[src/rtl/uart_pkg.sv]
`default_nettype none
// uart_pkg: UART state encoding, line idle level and frame-length helper shared by TX and RX.
package uart_pkg;

  typedef enum logic [2:0] {
    IDLE   = 3'd0,
    START  = 3'd1,
    DATA   = 3'd2,
    PARITY = 3'd3,
    STOP   = 3'd4
  } tx_state_t;

  localparam logic UART_IDLE_LEVEL = 1'b1;

  function automatic int frame_cycles(input int clks_per_bit, input int data_bits,
                                      input int parity_bits, input int stop_bits);
    return (1 + data_bits + parity_bits + stop_bits) * clks_per_bit;
  endfunction

endpackage
`default_nettype wire

[src/rtl/uart_sync_fifo.sv]
`default_nettype none
// uart_sync_fifo: single-clock FIFO with show-ahead read data, full/empty flags and occupancy count.
module uart_sync_fifo #(
  parameter int WIDTH = 8,
  parameter int DEPTH = 4
) (
  input  logic                     clk,
  input  logic                     rst,
  input  logic                     push,
  input  logic [WIDTH-1:0]         push_data,
  input  logic                     pop,
  output logic [WIDTH-1:0]         pop_data,
  output logic                     full,
  output logic                     empty,
  output logic [$clog2(DEPTH):0]   count
);
  localparam int AW = $clog2(DEPTH);

  logic [WIDTH-1:0] mem [DEPTH];
  logic [AW-1:0]    wr_ptr;
  logic [AW-1:0]    rd_ptr;
  logic             do_push;
  logic             do_pop;

  // Full is judged on count alone, so a full FIFO refuses a push even while popping.
  assign do_push  = push && !full;
  assign do_pop   = pop && !empty;
  assign full     = (count == (AW+1)'(DEPTH));
  assign empty    = (count == '0);
  assign pop_data = mem[rd_ptr];

  always_ff @(posedge clk or negedge rst) begin
    if (!rst) begin
      wr_ptr <= '0;
      rd_ptr <= '0;
      count  <= '0;
    end else begin
      if (do_push) wr_ptr <= wr_ptr + 1'b1;
      if (do_pop)  rd_ptr <= rd_ptr + 1'b1;
      case ({do_push, do_pop})
        2'b10:   count <= count + 1'b1;
        2'b01:   count <= count - 1'b1;
        default: count <= count;
      endcase
    end
  end

  always_ff @(posedge clk) begin
    if (do_push) mem[wr_ptr] <= push_data;
  end

endmodule
`default_nettype wire

[src/rtl/uart_tx_buffered.sv]
`default_nettype none
// uart_tx_buffered: FIFO-fed 8N1 UART transmitter with back-to-back frames.
// Optional even parity bit after the data when UART_TX_PARITY_EN is defined.
module uart_tx_buffered
  import uart_pkg::*;
#(
  parameter int CLKS_PER_BIT = 4,
  parameter int DATA_BITS    = 8,
  parameter int STOP_BITS    = 1,
  parameter int FIFO_DEPTH   = 4
) (
  input  logic                 clk,
  input  logic                 rst,
  input  logic [DATA_BITS-1:0] wr_data,
  input  logic                 wr_valid,
  output logic                 wr_ready,
  output logic                 tx,
  output logic                 busy,
  output logic                 done
);
  localparam int BAUD_W = (CLKS_PER_BIT > 1) ? $clog2(CLKS_PER_BIT) : 1;
  localparam int BIT_W  = $clog2(DATA_BITS + STOP_BITS + 1);
  localparam logic [BAUD_W-1:0] BAUD_LAST = BAUD_W'(CLKS_PER_BIT - 1);
  localparam logic [BIT_W-1:0]  DATA_LAST = BIT_W'(DATA_BITS - 1);
  localparam logic [BIT_W-1:0]  STOP_LAST = BIT_W'(STOP_BITS - 1);

  tx_state_t             state, state_n;
  logic [BAUD_W-1:0]     baud, baud_n;
  logic [BIT_W-1:0]      bit_cnt, bit_n;
  logic [DATA_BITS-1:0]  shift, shift_n;
  logic                  baud_end;
  logic                  load;
  logic                  fifo_pop;
  logic [DATA_BITS-1:0]  fifo_data;
  logic                  fifo_full;
  logic                  fifo_empty;
  logic [$clog2(FIFO_DEPTH):0] fifo_count;
`ifdef UART_TX_PARITY_EN
  logic                  par, par_n;
`endif

  uart_sync_fifo #(.WIDTH(DATA_BITS), .DEPTH(FIFO_DEPTH)) u_fifo (
    .clk       (clk),
    .rst       (rst),
    .push      (wr_valid),
    .push_data (wr_data),
    .pop       (fifo_pop),
    .pop_data  (fifo_data),
    .full      (fifo_full),
    .empty     (fifo_empty),
    .count     (fifo_count)
  );

  assign wr_ready = !fifo_full;
  assign busy     = (state != IDLE) || (fifo_count != '0);
  assign baud_end = (baud == BAUD_LAST);

  always_comb begin
    state_n  = state;
    bit_n    = bit_cnt;
    shift_n  = shift;
    load     = 1'b0;
    done     = 1'b0;
    tx       = UART_IDLE_LEVEL;
    baud_n   = (state == IDLE || baud_end) ? '0 : baud + 1'b1;
`ifdef UART_TX_PARITY_EN
    par_n    = par;
`endif
    case (state)
      IDLE: load = !fifo_empty;
      START: begin
        tx = 1'b0;
        if (baud_end) begin
          state_n = DATA;
          bit_n   = '0;
        end
      end
      DATA: begin
        tx = shift[0];
        if (baud_end) begin
          shift_n = shift >> 1;
          if (bit_cnt == DATA_LAST) begin
            bit_n = '0;
`ifdef UART_TX_PARITY_EN
            state_n = PARITY;
`else
            state_n = STOP;
`endif
          end else begin
            bit_n = bit_cnt + 1'b1;
          end
        end
      end
`ifdef UART_TX_PARITY_EN
      PARITY: begin
        tx = par;
        if (baud_end) begin
          state_n = STOP;
          bit_n   = '0;
        end
      end
`endif
      STOP: begin
        if (baud_end) begin
          if (bit_cnt == STOP_LAST) begin
            done    = 1'b1;
            // Chain straight into the next start bit when more data is queued.
            load    = !fifo_empty;
            state_n = IDLE;
          end else begin
            bit_n = bit_cnt + 1'b1;
          end
        end
      end
      default: state_n = IDLE;
    endcase
    if (load) begin
      state_n = START;
      shift_n = fifo_data;
      bit_n   = '0;
`ifdef UART_TX_PARITY_EN
      par_n   = ^fifo_data;
`endif
    end
    fifo_pop = load;
  end

  always_ff @(posedge clk or negedge rst) begin
    if (!rst) begin
      state   <= IDLE;
      baud    <= '0;
      bit_cnt <= '0;
      shift   <= '0;
`ifdef UART_TX_PARITY_EN
      par     <= 1'b0;
`endif
    end else begin
      state   <= state_n;
      baud    <= baud_n;
      bit_cnt <= bit_n;
      shift   <= shift_n;
`ifdef UART_TX_PARITY_EN
      par     <= par_n;
`endif
    end
  end

endmodule
`default_nettype wire

[config.mk]
export PLATFORM = ihp-sg13g2
export DESIGN_NAME = uart_tx_buffered
export DESIGN_NICKNAME = d
export VERILOG_FILES = /design/src/rtl/uart_pkg.sv /design/src/rtl/uart_sync_fifo.sv /design/src/rtl/uart_tx_buffered.sv
export SDC_FILE = /design/constraint.sdc
export NUM_CORES = 1
export LEC_CHECK = 0
export BUFFER_PORTS_ARGS = -buffer_cell sg13g2_buf_2
export CAP_MARGIN = 20
export CELL_PAD_IN_SITES_DETAIL_PLACEMENT = 1
export CELL_PAD_IN_SITES_GLOBAL_PLACEMENT = 2
export CORE_MARGIN = 25
export CORE_UTILIZATION = 40
export CTS_CLUSTER_DIAMETER = 150
export DETAILED_ROUTE_END_ITERATION = 7
export HOLD_SLACK_MARGIN = 0.02
export PLACE_DENSITY_LB_ADDON = 0.2
export SYNTH_ARGS = -nofsm -noshare
export SYNTH_HDL_FRONTEND = slang
export SYNTH_SLANG_ARGS = --single-unit
[constraint.sdc]
create_clock -name clk -period 1.1 [get_ports clk]
set_input_delay 0.11 -clock clk [delete_from_list [all_inputs] [get_ports clk]]
set_output_delay 0.11 -clock clk [all_outputs]
set_load 0.05 [all_outputs]
== After elaboration in Yosys (flattened, before gate mapping) ==
Memory sizes are Yosys's and may differ from the RTL's.
Index checks and enable logic that the tools add are counted.

* Flip-flop bits (word level): 24
* RAM bits: 32
* Memories: 1
* Output and inout bits: 4
* Input port bits: 11

* Reduce and logical (&&, ||, !) cells: 18
* Add/subtract/negate cells: 6
* Mux-type cells: 28
* Equal/unequal tests: 15

{| class="wikitable"
|+ Memory list
! name !! depth !! bits a word !! read ports !! clocked after Yosys merged registers in !! wr ports !! RTL line !! RTL
|-
| u_fifo.mem || 4 || 8 || 1 || 0 || 1 || uart_sync_fifo.sv:19 || <nowiki>logic [WIDTH-1:0] mem [DEPTH];</nowiki>
|}

{| class="wikitable"
|+ Operators with widths
! kind !! number
|-
| $mux 4 || 6
|-
| $mux 8 || 3
|-
| $mux 3 || 6
|-
| $ne 3x2->1 const B || 6
|-
| $pmux 3 s4 || 1
|-
| $pmux 4 s3 || 1
|-
| $mux 1 || 7
|-
| $add 2x1->2 const B || 3
|-
| $eq 3x3->1 const B || 2
|-
| $logic_not 3->1 || 2
|-
| $pmux 3 s2 || 1
|-
| $reduce_and 6->1 || 1
|-
| $reduce_bool 2->1 || 3
|-
| $reduce_bool 3->1 || 2
|-
| $reduce_and 5->1 || 1
|-
| $add 4x1->4 const B || 1
|-
| $eq 2x2->1 const B || 2
|-
| $eq 4x3->1 const B || 1
|-
| $logic_not 4->1 || 1
|-
| $pmux 1 s2 || 2
|-
| $reduce_bool 4->1 || 1
|-
| $add 3x1->3 const B || 1
|-
| $eq 3x1->1 const B || 1
|-
| $eq 3x2->1 const B || 1
|-
| other kinds (8) || 11
|}

== Longest topological paths before layout ==
Gate-level depths: netlist (run 1).

* Word-level depth: 8
* Gate-level depth with buffers: 6

== Cells and area by module ==
A second synthesis (run 1) with hierarchy kept.

* Cell total of the unflattened synthesis: 231
* Area, all modules: 5127.3 sq um

{| class="wikitable"
|+ By module, submodules not included
! module !! times used !! cells each !! area an instance (sq um)
|-
| uart_sync_fifo || 1 || 124 || 3293.1
|-
| uart_tx_buffered || 1 || 107 || 1834.2
|}

== Least setup slack after synthesis (run 1) ==
Ideal clock, no wire load.

* Path type: register -> register
* Start point: register bit_cnt[0]
* End point: register shift[7]
* Cell stages (with the launch flop): 6
* Slack: -95 ps
* Data required time: 982 ps
* Clock period less this slack: 1195 ps
* Data arrival time: 1077 ps
* Path through: dfrbpq_1 > or4_2 > o21ai_1 > nand3_1 > buf_4 > mux2_1

* Word-level cells in the longest chain between the ends: 6
* Elaborated cells between the ends (all ways): 8
* Classes of those cells: mux: 4; reduce/logical: 4

{| class="wikitable"
|+ Ends and longest elaborated chain
! element !! RTL line !! RTL
|-
| from (decl) || uart_tx_buffered.sv:29 || <nowiki>logic [BIT_W-1:0] bit_cnt, bit_n;</nowiki>
|-
| from (signal assigned) || uart_tx_buffered.sv:140 || <nowiki>bit_cnt <= bit_n;</nowiki>
|-
| $logic_not 4->1 * || uart_tx_buffered.sv:105 || <nowiki>if (bit_cnt == STOP_LAST) begin</nowiki>
|-
| $mux 1 * || uart_tx_buffered.sv:105 ||
|-
| $mux 1 * || uart_tx_buffered.sv:104 || <nowiki>if (baud_end) begin</nowiki>
|-
| $pmux 1 s2 * || uart_tx_buffered.sv:69 || <nowiki>case (state)</nowiki>
|-
| $reduce_bool 2->1 (no source line) || - ||
|-
| $reduce_and 2->1 (no source line) || - ||
|-
| to (signal assigned) || uart_tx_buffered.sv:141 || <nowiki>shift <= shift_n;</nowiki>
|-
| to (decl) || uart_tx_buffered.sv:30 || <nowiki>logic [DATA_BITS-1:0] shift, shift_n;</nowiki>
|}

Mark *: on every way between the ends. The rest lies on a longest branch, timed or not.
A chain may end at the register's enable or synchronous reset.

== Worst setup path in the final report (run 1) ==
* Start point: register bit_cnt[3]
* End point: register u_fifo.count[2]

* Word-level cells in the longest chain between the ends: 7
* Elaborated cells between the ends (all ways): 9
* Classes of those cells: eq/ne: 2; mux: 4; reduce/logical: 3

{| class="wikitable"
|+ Ends and longest elaborated chain
! element !! RTL line !! RTL
|-
| $logic_not 4->1 * || uart_tx_buffered.sv:105 ||
|-
| $mux 1 * || uart_tx_buffered.sv:105 ||
|-
| $mux 1 * || uart_tx_buffered.sv:104 ||
|-
| $pmux 1 s2 * || uart_tx_buffered.sv:69 ||
|-
| $logic_and 1x1->1 * || uart_sync_fifo.sv:27 || <nowiki>assign do_pop = pop && !empty;</nowiki>
|-
| $eq 2x1->1 / $eq 2x2->1 (equally long branches) || uart_sync_fifo.sv:40 || <nowiki>case ({do_push, do_pop})</nowiki>
|-
| $pmux 3 s2 / $reduce_bool 2->1 (equally long branches) || - ||
|-
| to (signal assigned) || uart_sync_fifo.sv:41 || <nowiki>2'b10: count <= count + 1'b1;</nowiki>
|-
| to (signal assigned) || uart_sync_fifo.sv:42 || <nowiki>2'b01: count <= count - 1'b1;</nowiki>
|-
| to (signal assigned) || uart_sync_fifo.sv:43 || <nowiki>default: count <= count;</nowiki>
|-
| to (decl) || uart_sync_fifo.sv:15 || <nowiki>output logic [$clog2(DEPTH):0] count</nowiki>
|}

Marks and branches as above.

==> metrics.md, run 1 <==
| Metric | Value |
|---|---|
| Logic gate share of total power | `33.7%` |
| Tap cells | `0` |
| Clock buffer depth | `2` |
| First-pass GRT wire length | `12400 um` |
| Vias in the first global route | `2012` |
| Main combinational cell family by area after synthesis | `multiplexers` |
| Max Cap Violations | `0` |
| CTS tree | `done` |
| Switching share of power | `22.8%` |
| Worst EP required | `1.22 ns` |
| Maximum vdd ir drop | `20.2 mV` |
| 1st-pass router iterations | `4` |
| Worst hold path class | `in2reg` |
| Setup crit end kind | `flop` |
| Pins Over Slew Limit | `0` |
| RSZ-0062 raised after global routing | `yes` |
| Starting DRT DRC Count | `71` |
| CP max FO | `4` |
| Yosys warns | `1` |
| Synth top area cells | `dfrbpq_1, mux2_1, mux4_1` |
| Starting Density | `42.0%` |
| Setup Viol. Count Final | `14` |
| Clock latency at the later pin of the worst-skew pair | `0.24 ns` |
| Skew final | `0.00506 ns` |
| Failing checks | `negative setup slack` |
| Worst Path Arrival | `1.30 ns` |
| Die H | `160 um` |
| Largest area contributor in the netlist | `dfrbpq_1` |
| NetSw | `0.00180 W` |
| Antenna diode count | `0` |
| Cell variety after synth | `32` |
| Top cells by count, synth | `dfrbpq_1, mux2_1, nor2_1` |
| Total GRT Usage | `4.20%` |
| Final Hold Vio Count | `0` |
| Port Buffers | `14` |
| Pwr/cell area | `1340 nW/um2` |
| GRT overflow | `0` |
| Most common cell in the netlist | `dfrbpq_1` |
| Syn_area_per_cell | `23.1 um2` |
| Worst-path clk slew | `0.05 ns` |
| Static Leak | `365 nW` |
| IO Pins | `15` |
| Core area | `11600 um2` |
| Top FF cell, synth | `dfrbpq_1` |
| DRC viols | `0` |
| Worst Tran Pin Value | `0.243 ns` |
| Initial antenna violation count | `0` |
| Final min period | `1.18 ns` |
| Compound-Gate Fraction of Synth Area | `4.88%` |
| Share of layout cells above drive strength 1 | `17.4%` |
| Largest net degree at the start of global routing | `9` |
| Detail Route Antenna Nets | `0` |
| WS Path Type | `reg2reg` |
| Post-Syn Area | `4870 um2` |
| CTS H-Tree Depth | `3` |
| Outcome | `finished, violations left` |
| Max-fanout violation count | `0` |
| Sequential share of power | `56.0%` |
| Clk root buf | `buf_4` |
| Simple-gate area share of the yosys netlist | `12.4%` |
| Max frequency | `845 MHz` |
| Post-synthesis xor/xnor area fraction | `2.09%` |
| Pre-CTS setup slack | `-0.104 ns` |
| Slew margin rel. | `90.3%` |
| Synthesized flop and latch total | `56` |
| Cells after Synth | `211` |
| Hpwl dp | `5540 um` |
| DRT Wirelength | `7610 um` |
| Worst setup SP type | `flop` |
| Top-area cell type share of the netlist area | `56.4%` |
| Mux cell area share after synthesis | `22.7%` |
| Worst setup margin | `-0.0828 ns` |
| Power Total | `0.00792 W` |
| Die area | `25700 um2` |
| CTS buffer count | `9` |
| Clock power share | `10.3%` |
| Setup slack, reg-to-reg | `-0.08 ns` |
| Row Count | `28` |
| Via Count | `1804` |
| Area delta synth->final | `21.1%` |
| DR WL/cell | `24.5 um` |
| Clock Sinks | `56` |
| Power Internal | `0.00612 W` |
| Post-synthesis sequential area ratio | `56.4%` |
| Die Width | `160 um` |
| Via density | `5.80` |
| Fin crit share | `108%` |
| Fin nets | `317` |
| Routability congestion estimate | `0.472` |
-- cell usage in the layout (no fill, tap or decap), drive strengths merged, types with 2 or more instances in the layout --
cell | Yosys | layout
nand3 | 6 | 6
mux2 | 44 | 44
dfrbpq | 56 | 56
nor3 | 2 | 2
nand2b | 7 | 7
xnor2 | 5 | 5
and3 | 2 | 2
a221oi | 2 | 2
a21oi | 9 | 9
xor2 | 2 | 2
nand3b | 6 | 6
mux4 | 8 | 8
tiehi | 1 | 32
nor2 | 17 | 17
nor2b | 4 | 4
a21o | 5 | 5
or3 | 3 | 3
buf | 7 | 76
nand2 | 8 | 8
o21ai | 7 | 7
inv | 2 | 2
or2 | 3 | 3
nor4 | 2 | 2
-- power by group through the flow --
stage | clock network (W) | registers (W) | logic (W)
after floorplan | 0 | 0.00434 | 0.00188
after global placement | 0 | 0.00447 | 0.00243
after detailed placement | 0 | 0.00448 | 0.00244
after CTS | 0.000847 | 0.00444 | 0.00252
after global routing | 0.000929 | 0.00452 | 0.00292
final | 0.000815 | 0.00444 | 0.00267
-- final timing paths --
check                                        from                      endpoint  cells after the start
setup reg to reg           bit_cnt[3]$_DFFE_PN0P_   u_fifo.count[2]$_DFFE_PN0P_                      6
hold reg to reg              state[0]$_DFFE_PN0P_          state[2]$_DFFE_PN0P_                      1
max in group asynchronous                     rst  u_fifo.rd_ptr[0]$_DFFE_PN0P_                      2
setup / recovery           bit_cnt[3]$_DFFE_PN0P_   u_fifo.count[2]$_DFFE_PN0P_                      6
hold / removal                         wr_data[4]    u_fifo.mem[3][4]$_DFFE_PP_                      2
min in group asynchronous                     rst   u_fifo.count[1]$_DFFE_PN0P_                      1
-- stage by stage --
stage	setup TNS, ns	std cells	hold slack [ns]	cell area (um2)	utilization [%]
2_1_floorplan	-0.465	242	0.207	5100	-
3_3_place_gp	-0.578	287	0.271	5540	47.8
3_5_place_dp	-0.915	287	0.277	5540	47.8
4_1_cts	-0.804	307	0.0734	5790	50.0
5_1_grt	-1.60	311	0.0611	5890	50.9
6_report	-0.549	311	0.0844	5890	50.9
-- cell families after synthesis --
kind of cell	Yosys count
AOI/OAI and AO/OA	23
xor gates and xnor gates	7
buffers and inverters	9
DFF	56
muxes	52
other	1
and+or+nand+nor	63
-- critical path, cell delays in order (launching register included) --
cell	delay, ns
dfrbpq_2	0.19
or4_2	0.26
o21ai_1	0.15
buf_2	0.13
a21oi_2	0.08
a221oi_1	0.14
nor2b_1	0.12
-- flip-flops by register name, indices dropped and copies added, names as in the netlist --
register,count
baud,2
bit_cnt,4
shift,8
state,3
u_fifo.count,3
u_fifo.mem,32
u_fifo.rd_ptr,2
u_fifo.wr_ptr,2
-- metal layers --
| metal | track usage [%] | routed length [um] |
|---|---|---|
| Metal5 | 0 | 0 |
| Metal4 | 0 | 104 |
| Metal3 | 6.61 | 3340 |
| Metal2 | 10.6 | 4170 |
-- cell type report --
| class | instances | area (um2) |
|---|---|---|
| tie | 32 | 232 |
| inverter | 2 | 10.9 |
| timing repair buffer | 60 | 642 |
| multi-input combinational | 145 | 2070 |
| sequential | 56 | 2750 |
| clock buffer | 16 | 181 |
| fill | 733 | 5690 |
-- what timing repair did --
item,in CTS,in global routing
resized for setup,9,8
hold buffers,0,0
pin swaps,10,8
hold endpoints to repair,0,0
gates cloned,0,0
setup buffers,4,4
endpoints found under the setup margin,20,28
(Power assumes the default switching activity.)
==> inputs of run 2 (changes only) <==
--- a/config.mk
+++ b/config.mk
@@ -17,4 +17,5 @@
 export PLACE_DENSITY_LB_ADDON = 0.2
 export SYNTH_ARGS = -nofsm -noshare
 export SYNTH_HDL_FRONTEND = slang
+export SYNTH_HIERARCHICAL = 1
 export SYNTH_SLANG_ARGS = --single-unit
==> constraint.sdc (replaced) <==
create_clock -name clk -period 1 [get_ports clk]
set_input_delay 0.1 -clock clk [delete_from_list [all_inputs] [get_ports clk]]
set_output_delay 0.1 -clock clk [all_outputs]
set_load 0.05 [all_outputs]
==> metrics.md, run 2 <==
| Metric | Value |
|---|---|
| Outcome | `finished, violations left` |
| Failing checks | `negative setup slack` |
| Fin crit share | `111%` |
| CTS H-Tree Depth | `3` |
| Cells after Synth | `231` |
| 1st-pass router iterations | `4` |
| Post-DP Area | `5870 um2` |
| CP max FO | `8` |
| Worst EP required | `1.12 ns` |
| Max Cap Violations | `0` |
| Maximum vdd ir drop | `14.4 mV` |
| Die H | `163 um` |
| DRC viols | `0` |
| CP top delay family | `simple AND/OR/NAND/NOR gates` |
| Design Area, Final | `6440 um2` |
| Fin nets | `366` |
| Worst hold path class | `in2reg` |
| Post-synthesis sequential area ratio | `53.5%` |
| Final Util | `52.3%` |
| Most frequent cells in the layout | `buf_1, dfrbpq_1, mux2_1` |
| Port Buffers | `14` |
| Cell total after placement | `325` |
| Post-Syn Area | `5130 um2` |
| Core area | `12300 um2` |
| Pins Over Slew Limit | `0` |
| Top cells by count, synth | `dfrbpq_1, mux2_1, o21ai_1` |
| Final min period | `1.11 ns` |
| Worst setup SP type | `flop` |
| IO Pins | `15` |
| Largest area contributor in the netlist | `dfrbpq_1` |
| DRT Wirelength | `8840 um` |
| Slew margin rel. | `89.4%` |
| Vias in the first global route | `2142` |
| CP max stage delay | `0.21 ns` |
| Antenna diode count | `0` |
| Via density | `5.47` |
| Via Count | `1968` |
| Worst Tran Pin Value | `0.267 ns` |
| Tap cells | `0` |
| Worst Path Arrival | `1.24 ns` |
| Clk root buf | `buf_4` |
| Row Count | `29` |
| Top-area cell type share of the netlist area | `53.5%` |
| Synth top area cells | `dfrbpq_1, mux2_1, mux4_1` |
| Share of layout cells above drive strength 1 | `23.3%` |
| Power Total | `0.00955 W` |
| Synthesized flop and latch total | `56` |
| Clock buffer depth | `2` |
| Slowest-stage cell, CP | `nor4_2` |
| First-pass GRT wire length | `13900 um` |
| Max FFs per register | `32` |
| Clock Sinks | `56` |
| Die area | `26600 um2` |
| Most common cell after layout, fill and taps aside | `buf_1` |
| Final Hold Vio Count | `0` |
| Setup Viol. Count Final | `19` |
| Yosys warns | `4` |
| Area delta synth->final | `25.5%` |
| Hold bufs inserted after CTS | `0` |
| Cell Chain, Critical Path | `nor4_2 > nand2_2 > a21o_2 > inv_8 > nand2b_1 > nor2_1 > a21oi_1 > mux2_1` |
| Setup crit end kind | `flop` |
| Largest net degree at the start of global routing | `9` |
| Max frequency | `899 MHz` |
| Detail Route Antenna Nets | `0` |
| Top FF cell, synth | `dfrbpq_1` |
| Hpwl dp | `6450 um` |
| Top flop regs | `u_fifo/mem (32), shift (8), bit_cnt (4)` |
| Cell variety after synth | `37` |
| Starting DRT DRC Count | `98` |
| Die Width | `163 um` |
| Most common cell in the netlist | `dfrbpq_1` |
| Skew final | `0.00373 ns` |
| Syn_area_per_cell | `22.2 um2` |
| CTS tree | `done` |
| Clock latency at the later pin of the worst-skew pair | `0.24 ns` |
| Starting Density | `41.6%` |
| Total GRT Usage | `4.72%` |
| RSZ-0062 raised after global routing | `yes` |
| Worst setup margin | `-0.113 ns` |
| DR WL/cell | `24.6 um` |
| Worst-path clk slew | `0.05 ns` |
| Max-fanout violation count | `0` |
| Initial antenna violation count | `0` |
| Pwr/cell area | `1480 nW/um2` |
| Non-filler instance count after layout | `360` |
| GRT overflow | `0` |
| Routability congestion estimate | `0.468` |
| Worst Path Buf+Inv | `1` |
| WS Path Type | `reg2reg` |
| Final hold slack | `0.0711 ns` |
| Top reg by flops | `u_fifo/mem` |
| CTS buffer count | `9` |
| Static Leak | `375 nW` |
==> run 2: changes by cell type in the layout (fill, tap and decap cells not counted), moves of 5 or more <==
cell,previous run,this run
nand2b_1,6,11
nor3_2,1,7
o21ai_1,7,12
nand2_2,1,8
a21o_1,5,0
buf_1,41,60
buf_8,7,16
buf_2,14,20
==> run 2: power by group <==
part	switching (W)	internal (W)
clock	0.000473	0.000410
sequential	0.000432	0.00449
combinational	0.00146	0.00230
==> run 2: path summary, 6_finish.rpt <==
check,startpoint,endpoint,slack [ns],cells after the start
setup reg to reg,bit_cnt[0]$_DFFE_PN0P_,u_fifo/count[1]$_DFFE_PN0P_,-0.11,8
setup / recovery,bit_cnt[0]$_DFFE_PN0P_,u_fifo/count[1]$_DFFE_PN0P_,-0.11,8
max in group asynchronous,rst,shift[7]$_DFFE_PN0P_,0.60,2
hold / removal,wr_data[4],u_fifo/mem[3][4]$_DFFE_PP_,0.07,2
min in group asynchronous,rst,state[0]$_DFFE_PN0P_,0.33,2
hold reg to reg,shift[7]$_DFFE_PN0P_,shift[7]$_DFFE_PN0P_,0.31,2
==> run 2: what timing repair did <==
action | 4_1_cts | 5_1_grt
setup endpoints to repair | 28 | 48
cloned | 0 | 0
gates resized for setup | 32 | 16
endpoints found under the hold margin | 0 | 0
setup buffers | 7 | 14
pin swaps | 17 | 6
==> run 2: logic make-up after synthesis <==
logic type	after synthesis	share of synthesized area [%]
AOI/OAI and AO/OA	25	4.74
DFF	56	53.5
xor gates and xnor gates	5	1.42
other	1	0.142
muxes	53	21.9
buffers and inverters	17	4.42
and+or+nand+nor	74	13.9
==> run 2: area by class of cell <==
| cell class | instances | area [um2] |
|---|---|---|
| inverter | 8 | 67.1 |
| timing repair buffer | 91 | 973 |
| tie | 32 | 232 |
| clock buffer | 16 | 181 |
| multi-input combinational | 157 | 2230 |
| fill | 793 | 5880 |
| sequential | 56 | 2760 |
==> run 2: routing by layer <==
metal	up-vias	track usage, %	share of wire (%)	routed length, um
Metal4	0	0	0.48	42
Metal1	1103	-	-	-
Metal5	-	0	0	0
Metal3	12	6.76	40	3500
Metal2	853	12.8	60	5300
==> run 2: stage by stage <==
step | setup TNS (ns) | worst slack, ns
after floorplan | -0.482 | -0.135
after global placement | -1.55 | -0.115
after detailed placement | -1.92 | -0.142
after CTS | -1.66 | -0.128
after global routing | -3.66 | -0.205
final | -1.53 | -0.113
==> inputs of run 3 (changes only) <==
--- a/config.mk
+++ b/config.mk
@@ -7,7 +7,7 @@
 export LEC_CHECK = 0
 export BUFFER_PORTS_ARGS = -buffer_cell sg13g2_buf_2
 export CAP_MARGIN = 20
-export CELL_PAD_IN_SITES_DETAIL_PLACEMENT = 1
+export CELL_PAD_IN_SITES_DETAIL_PLACEMENT = 2
 export CELL_PAD_IN_SITES_GLOBAL_PLACEMENT = 2
 export CORE_MARGIN = 25
 export CORE_UTILIZATION = 40
@@ -15,6 +15,7 @@
 export DETAILED_ROUTE_END_ITERATION = 7
 export HOLD_SLACK_MARGIN = 0.02
 export PLACE_DENSITY_LB_ADDON = 0.2
+export RECOVER_POWER = 100
 export SYNTH_ARGS = -nofsm -noshare
 export SYNTH_HDL_FRONTEND = slang
 export SYNTH_HIERARCHICAL = 1
==> metrics.md, run 3 (synthesis gave the netlist of run 2 again) <==
| Metric | Value |
|---|---|
| Most common cell after layout, fill and taps aside | `buf_1` |
| Static Leak | `401 nW` |
| Most frequent cells in the layout | `buf_1, dfrbpq_1, mux2_1` |
| Setup crit end kind | `flop` |
| Setup Viol. Count Final | `48` |
| Tap cells | `0` |
| DRT Wirelength | `9950 um` |
| Starting DRT DRC Count | `102` |
| DR WL/cell | `27.6 um` |
| Maximum vdd ir drop | `9.55 mV` |
| Max Cap Violations | `0` |
| Initial antenna violation count | `0` |
| Fin nets | `366` |
| Top flop regs | `u_fifo/mem (32), shift (8), bit_cnt (4)` |
| First-pass GRT wire length | `15900 um` |
| Detail Route Antenna Nets | `0` |
| Clock buffer depth | `2` |
| WS Path Type | `reg2reg` |
| Worst setup SP type | `flop` |
| Row Count | `29` |
| Max frequency | `852 MHz` |
| Die Width | `163 um` |
| Starting Density | `41.6%` |
| CTS tree | `done` |
| DRC viols | `0` |
| Routability congestion estimate | `0.468` |
| Clock latency at the later pin of the worst-skew pair | `0.24 ns` |
| Reg2Reg Capture Point | `u_fifo/count[1]$_DFFE_PN0P_` |
| Final Hold Vio Count | `0` |
| Slew margin rel. | `89.3%` |
| Power Total | `0.00967 W` |
| Cell Chain, Critical Path | `nor4_2 > nand2_2 > a21o_2 > inv_8 > nand2b_1 > nor2_1 > a21oi_1 > mux2_1` |
| Antenna diode count | `0` |
| CP max FO | `8` |
| Pwr/cell area | `1500 nW/um2` |
| RSZ-0062 raised after global routing | `yes` |
| CTS H-Tree Depth | `3` |
| Final min period | `1.17 ns` |
| Via Count | `2057` |
| Share of layout cells above drive strength 1 | `23.3%` |
| Fill count | `741` |
| IO Pins | `15` |
| Worst r2r path cells | `8` |
| Max FFs per register | `32` |
| Hold_sp | `wr_data[4]` |
| Fin crit share | `117%` |
| Worst Path Arrival | `1.30 ns` |
| Worst Tran Pin Value | `0.268 ns` |
| Cell total after placement | `325` |
| Worst setup margin | `-0.174 ns` |
| Largest net degree at the start of global routing | `9` |
| Die H | `163 um` |
| Outcome | `finished, violations left` |
| 1st-pass router iterations | `4` |
| Setup slack, reg-to-reg | `-0.17 ns` |
| Worst R2R Start | `bit_cnt[0]$_DFFE_PN0P_` |
| Clock Sinks | `56` |
| GRT overflow | `0` |
| Crit path launch | `bit_cnt[0]$_DFFE_PN0P_` |
| Total GRT Usage | `5.37%` |
| Pins Over Slew Limit | `0` |
| Clk root buf | `buf_4` |
| Core area | `12300 um2` |
| Vias in the first global route | `2282` |
| Worst setup path end | `u_fifo/count[1]$_DFFE_PN0P_` |
| Failing checks | `negative setup slack` |
| Final hold slack | `0.0743 ns` |
| CTS buffer count | `9` |
| Worst EP required | `1.12 ns` |
| CP max stage delay | `0.22 ns` |
| Die area | `26600 um2` |
| Worst-path clk slew | `0.05 ns` |
| Top reg by flops | `u_fifo/mem` |
| Slowest-stage cell, CP | `nor4_2` |
| Non-filler instance count after layout | `360` |
| Via density | `5.71` |
| Skew final | `0.00600 ns` |
| Worst hold path class | `in2reg` |
| Port Buffers | `14` |
| Hpwl dp | `7170 um` |
| Area delta synth->final | `26.1%` |
| Pre-CTS setup slack | `-0.192 ns` |
| Max-fanout violation count | `0` |
run 3: repair_timing:
action / 4_1_cts / 5_1_grt
gates cloned: 0 / 0
pin swaps: 12 / 10
setup buffers: 12 / 9
endpoints found under the setup margin: 37 / 56
hold endpoints to repair: 0 / 0
hold buffers: 0 / 0
resized for setup: 35 / 21
run 3: metrics by stage:
step / utilization [%] / cell area, um2 / setup TNS, ns
final: 52.5 / 6470 / -3.74
after global routing: 52.5 / 6470 / -7.49
after CTS: 51.4 / 6320 / -3.16
after detailed placement: 47.7 / 5870 / -2.24
after global placement: 47.7 / 5870 / -1.55
after floorplan: - / 5370 / -0.482
run 3: layout make-up:
class,instances,area (um2),share of cell area [%]
Clock buffer,16,181,2.81
Inverter,8,74.4,1.15
Sequential cell,56,2750,42.6
Timing Repair Buffer,91,1010,15.6
Multi-Input combinational cell,157,2220,34.3
Tie cell,32,232,3.59
run 3: how the worst min path moves through the flow:
stage,depth (start not counted),end,slack (ns)
finish,2,u_fifo/mem[1][4]$_DFFE_PP_,0.07
global route,2,u_fifo/mem[1][5]$_DFFE_PP_,0.05
CTS,2,u_fifo/mem[1][4]$_DFFE_PP_,0.06
detailed placement,2,shift[7]$_DFFE_PN0P_,0.30
global placement,2,shift[7]$_DFFE_PN0P_,0.29
floorplan,0,baud[0]$_DFF_PN0_,0.20
run 3: routing by layer:
metal / wire [um] / track usage [%]
Metal5: 0 / 0
Metal4: 29 / 0
Metal3: 3820 / 7.35
Metal2: 6100 / 15.0
run 3: critical path: cells and delay by family, from the launching register on:
family | cells | cell delay [ns]
simple gates | 4 | 0.46
compound gates | 2 | 0.22
flops | 1 | 0.20
mux | 1 | 0.13
buf+inv | 1 | 0.04
run 3: power breakdown:
group | total, W | internal, W | switching (W)
logic | 0.00385 | 0.00230 | 0.00155
clock network | 0.000899 | 0.000411 | 0.000488
registers | 0.00492 | 0.00448 | 0.000437
total | 0.00967 | 0.00719 | 0.00248
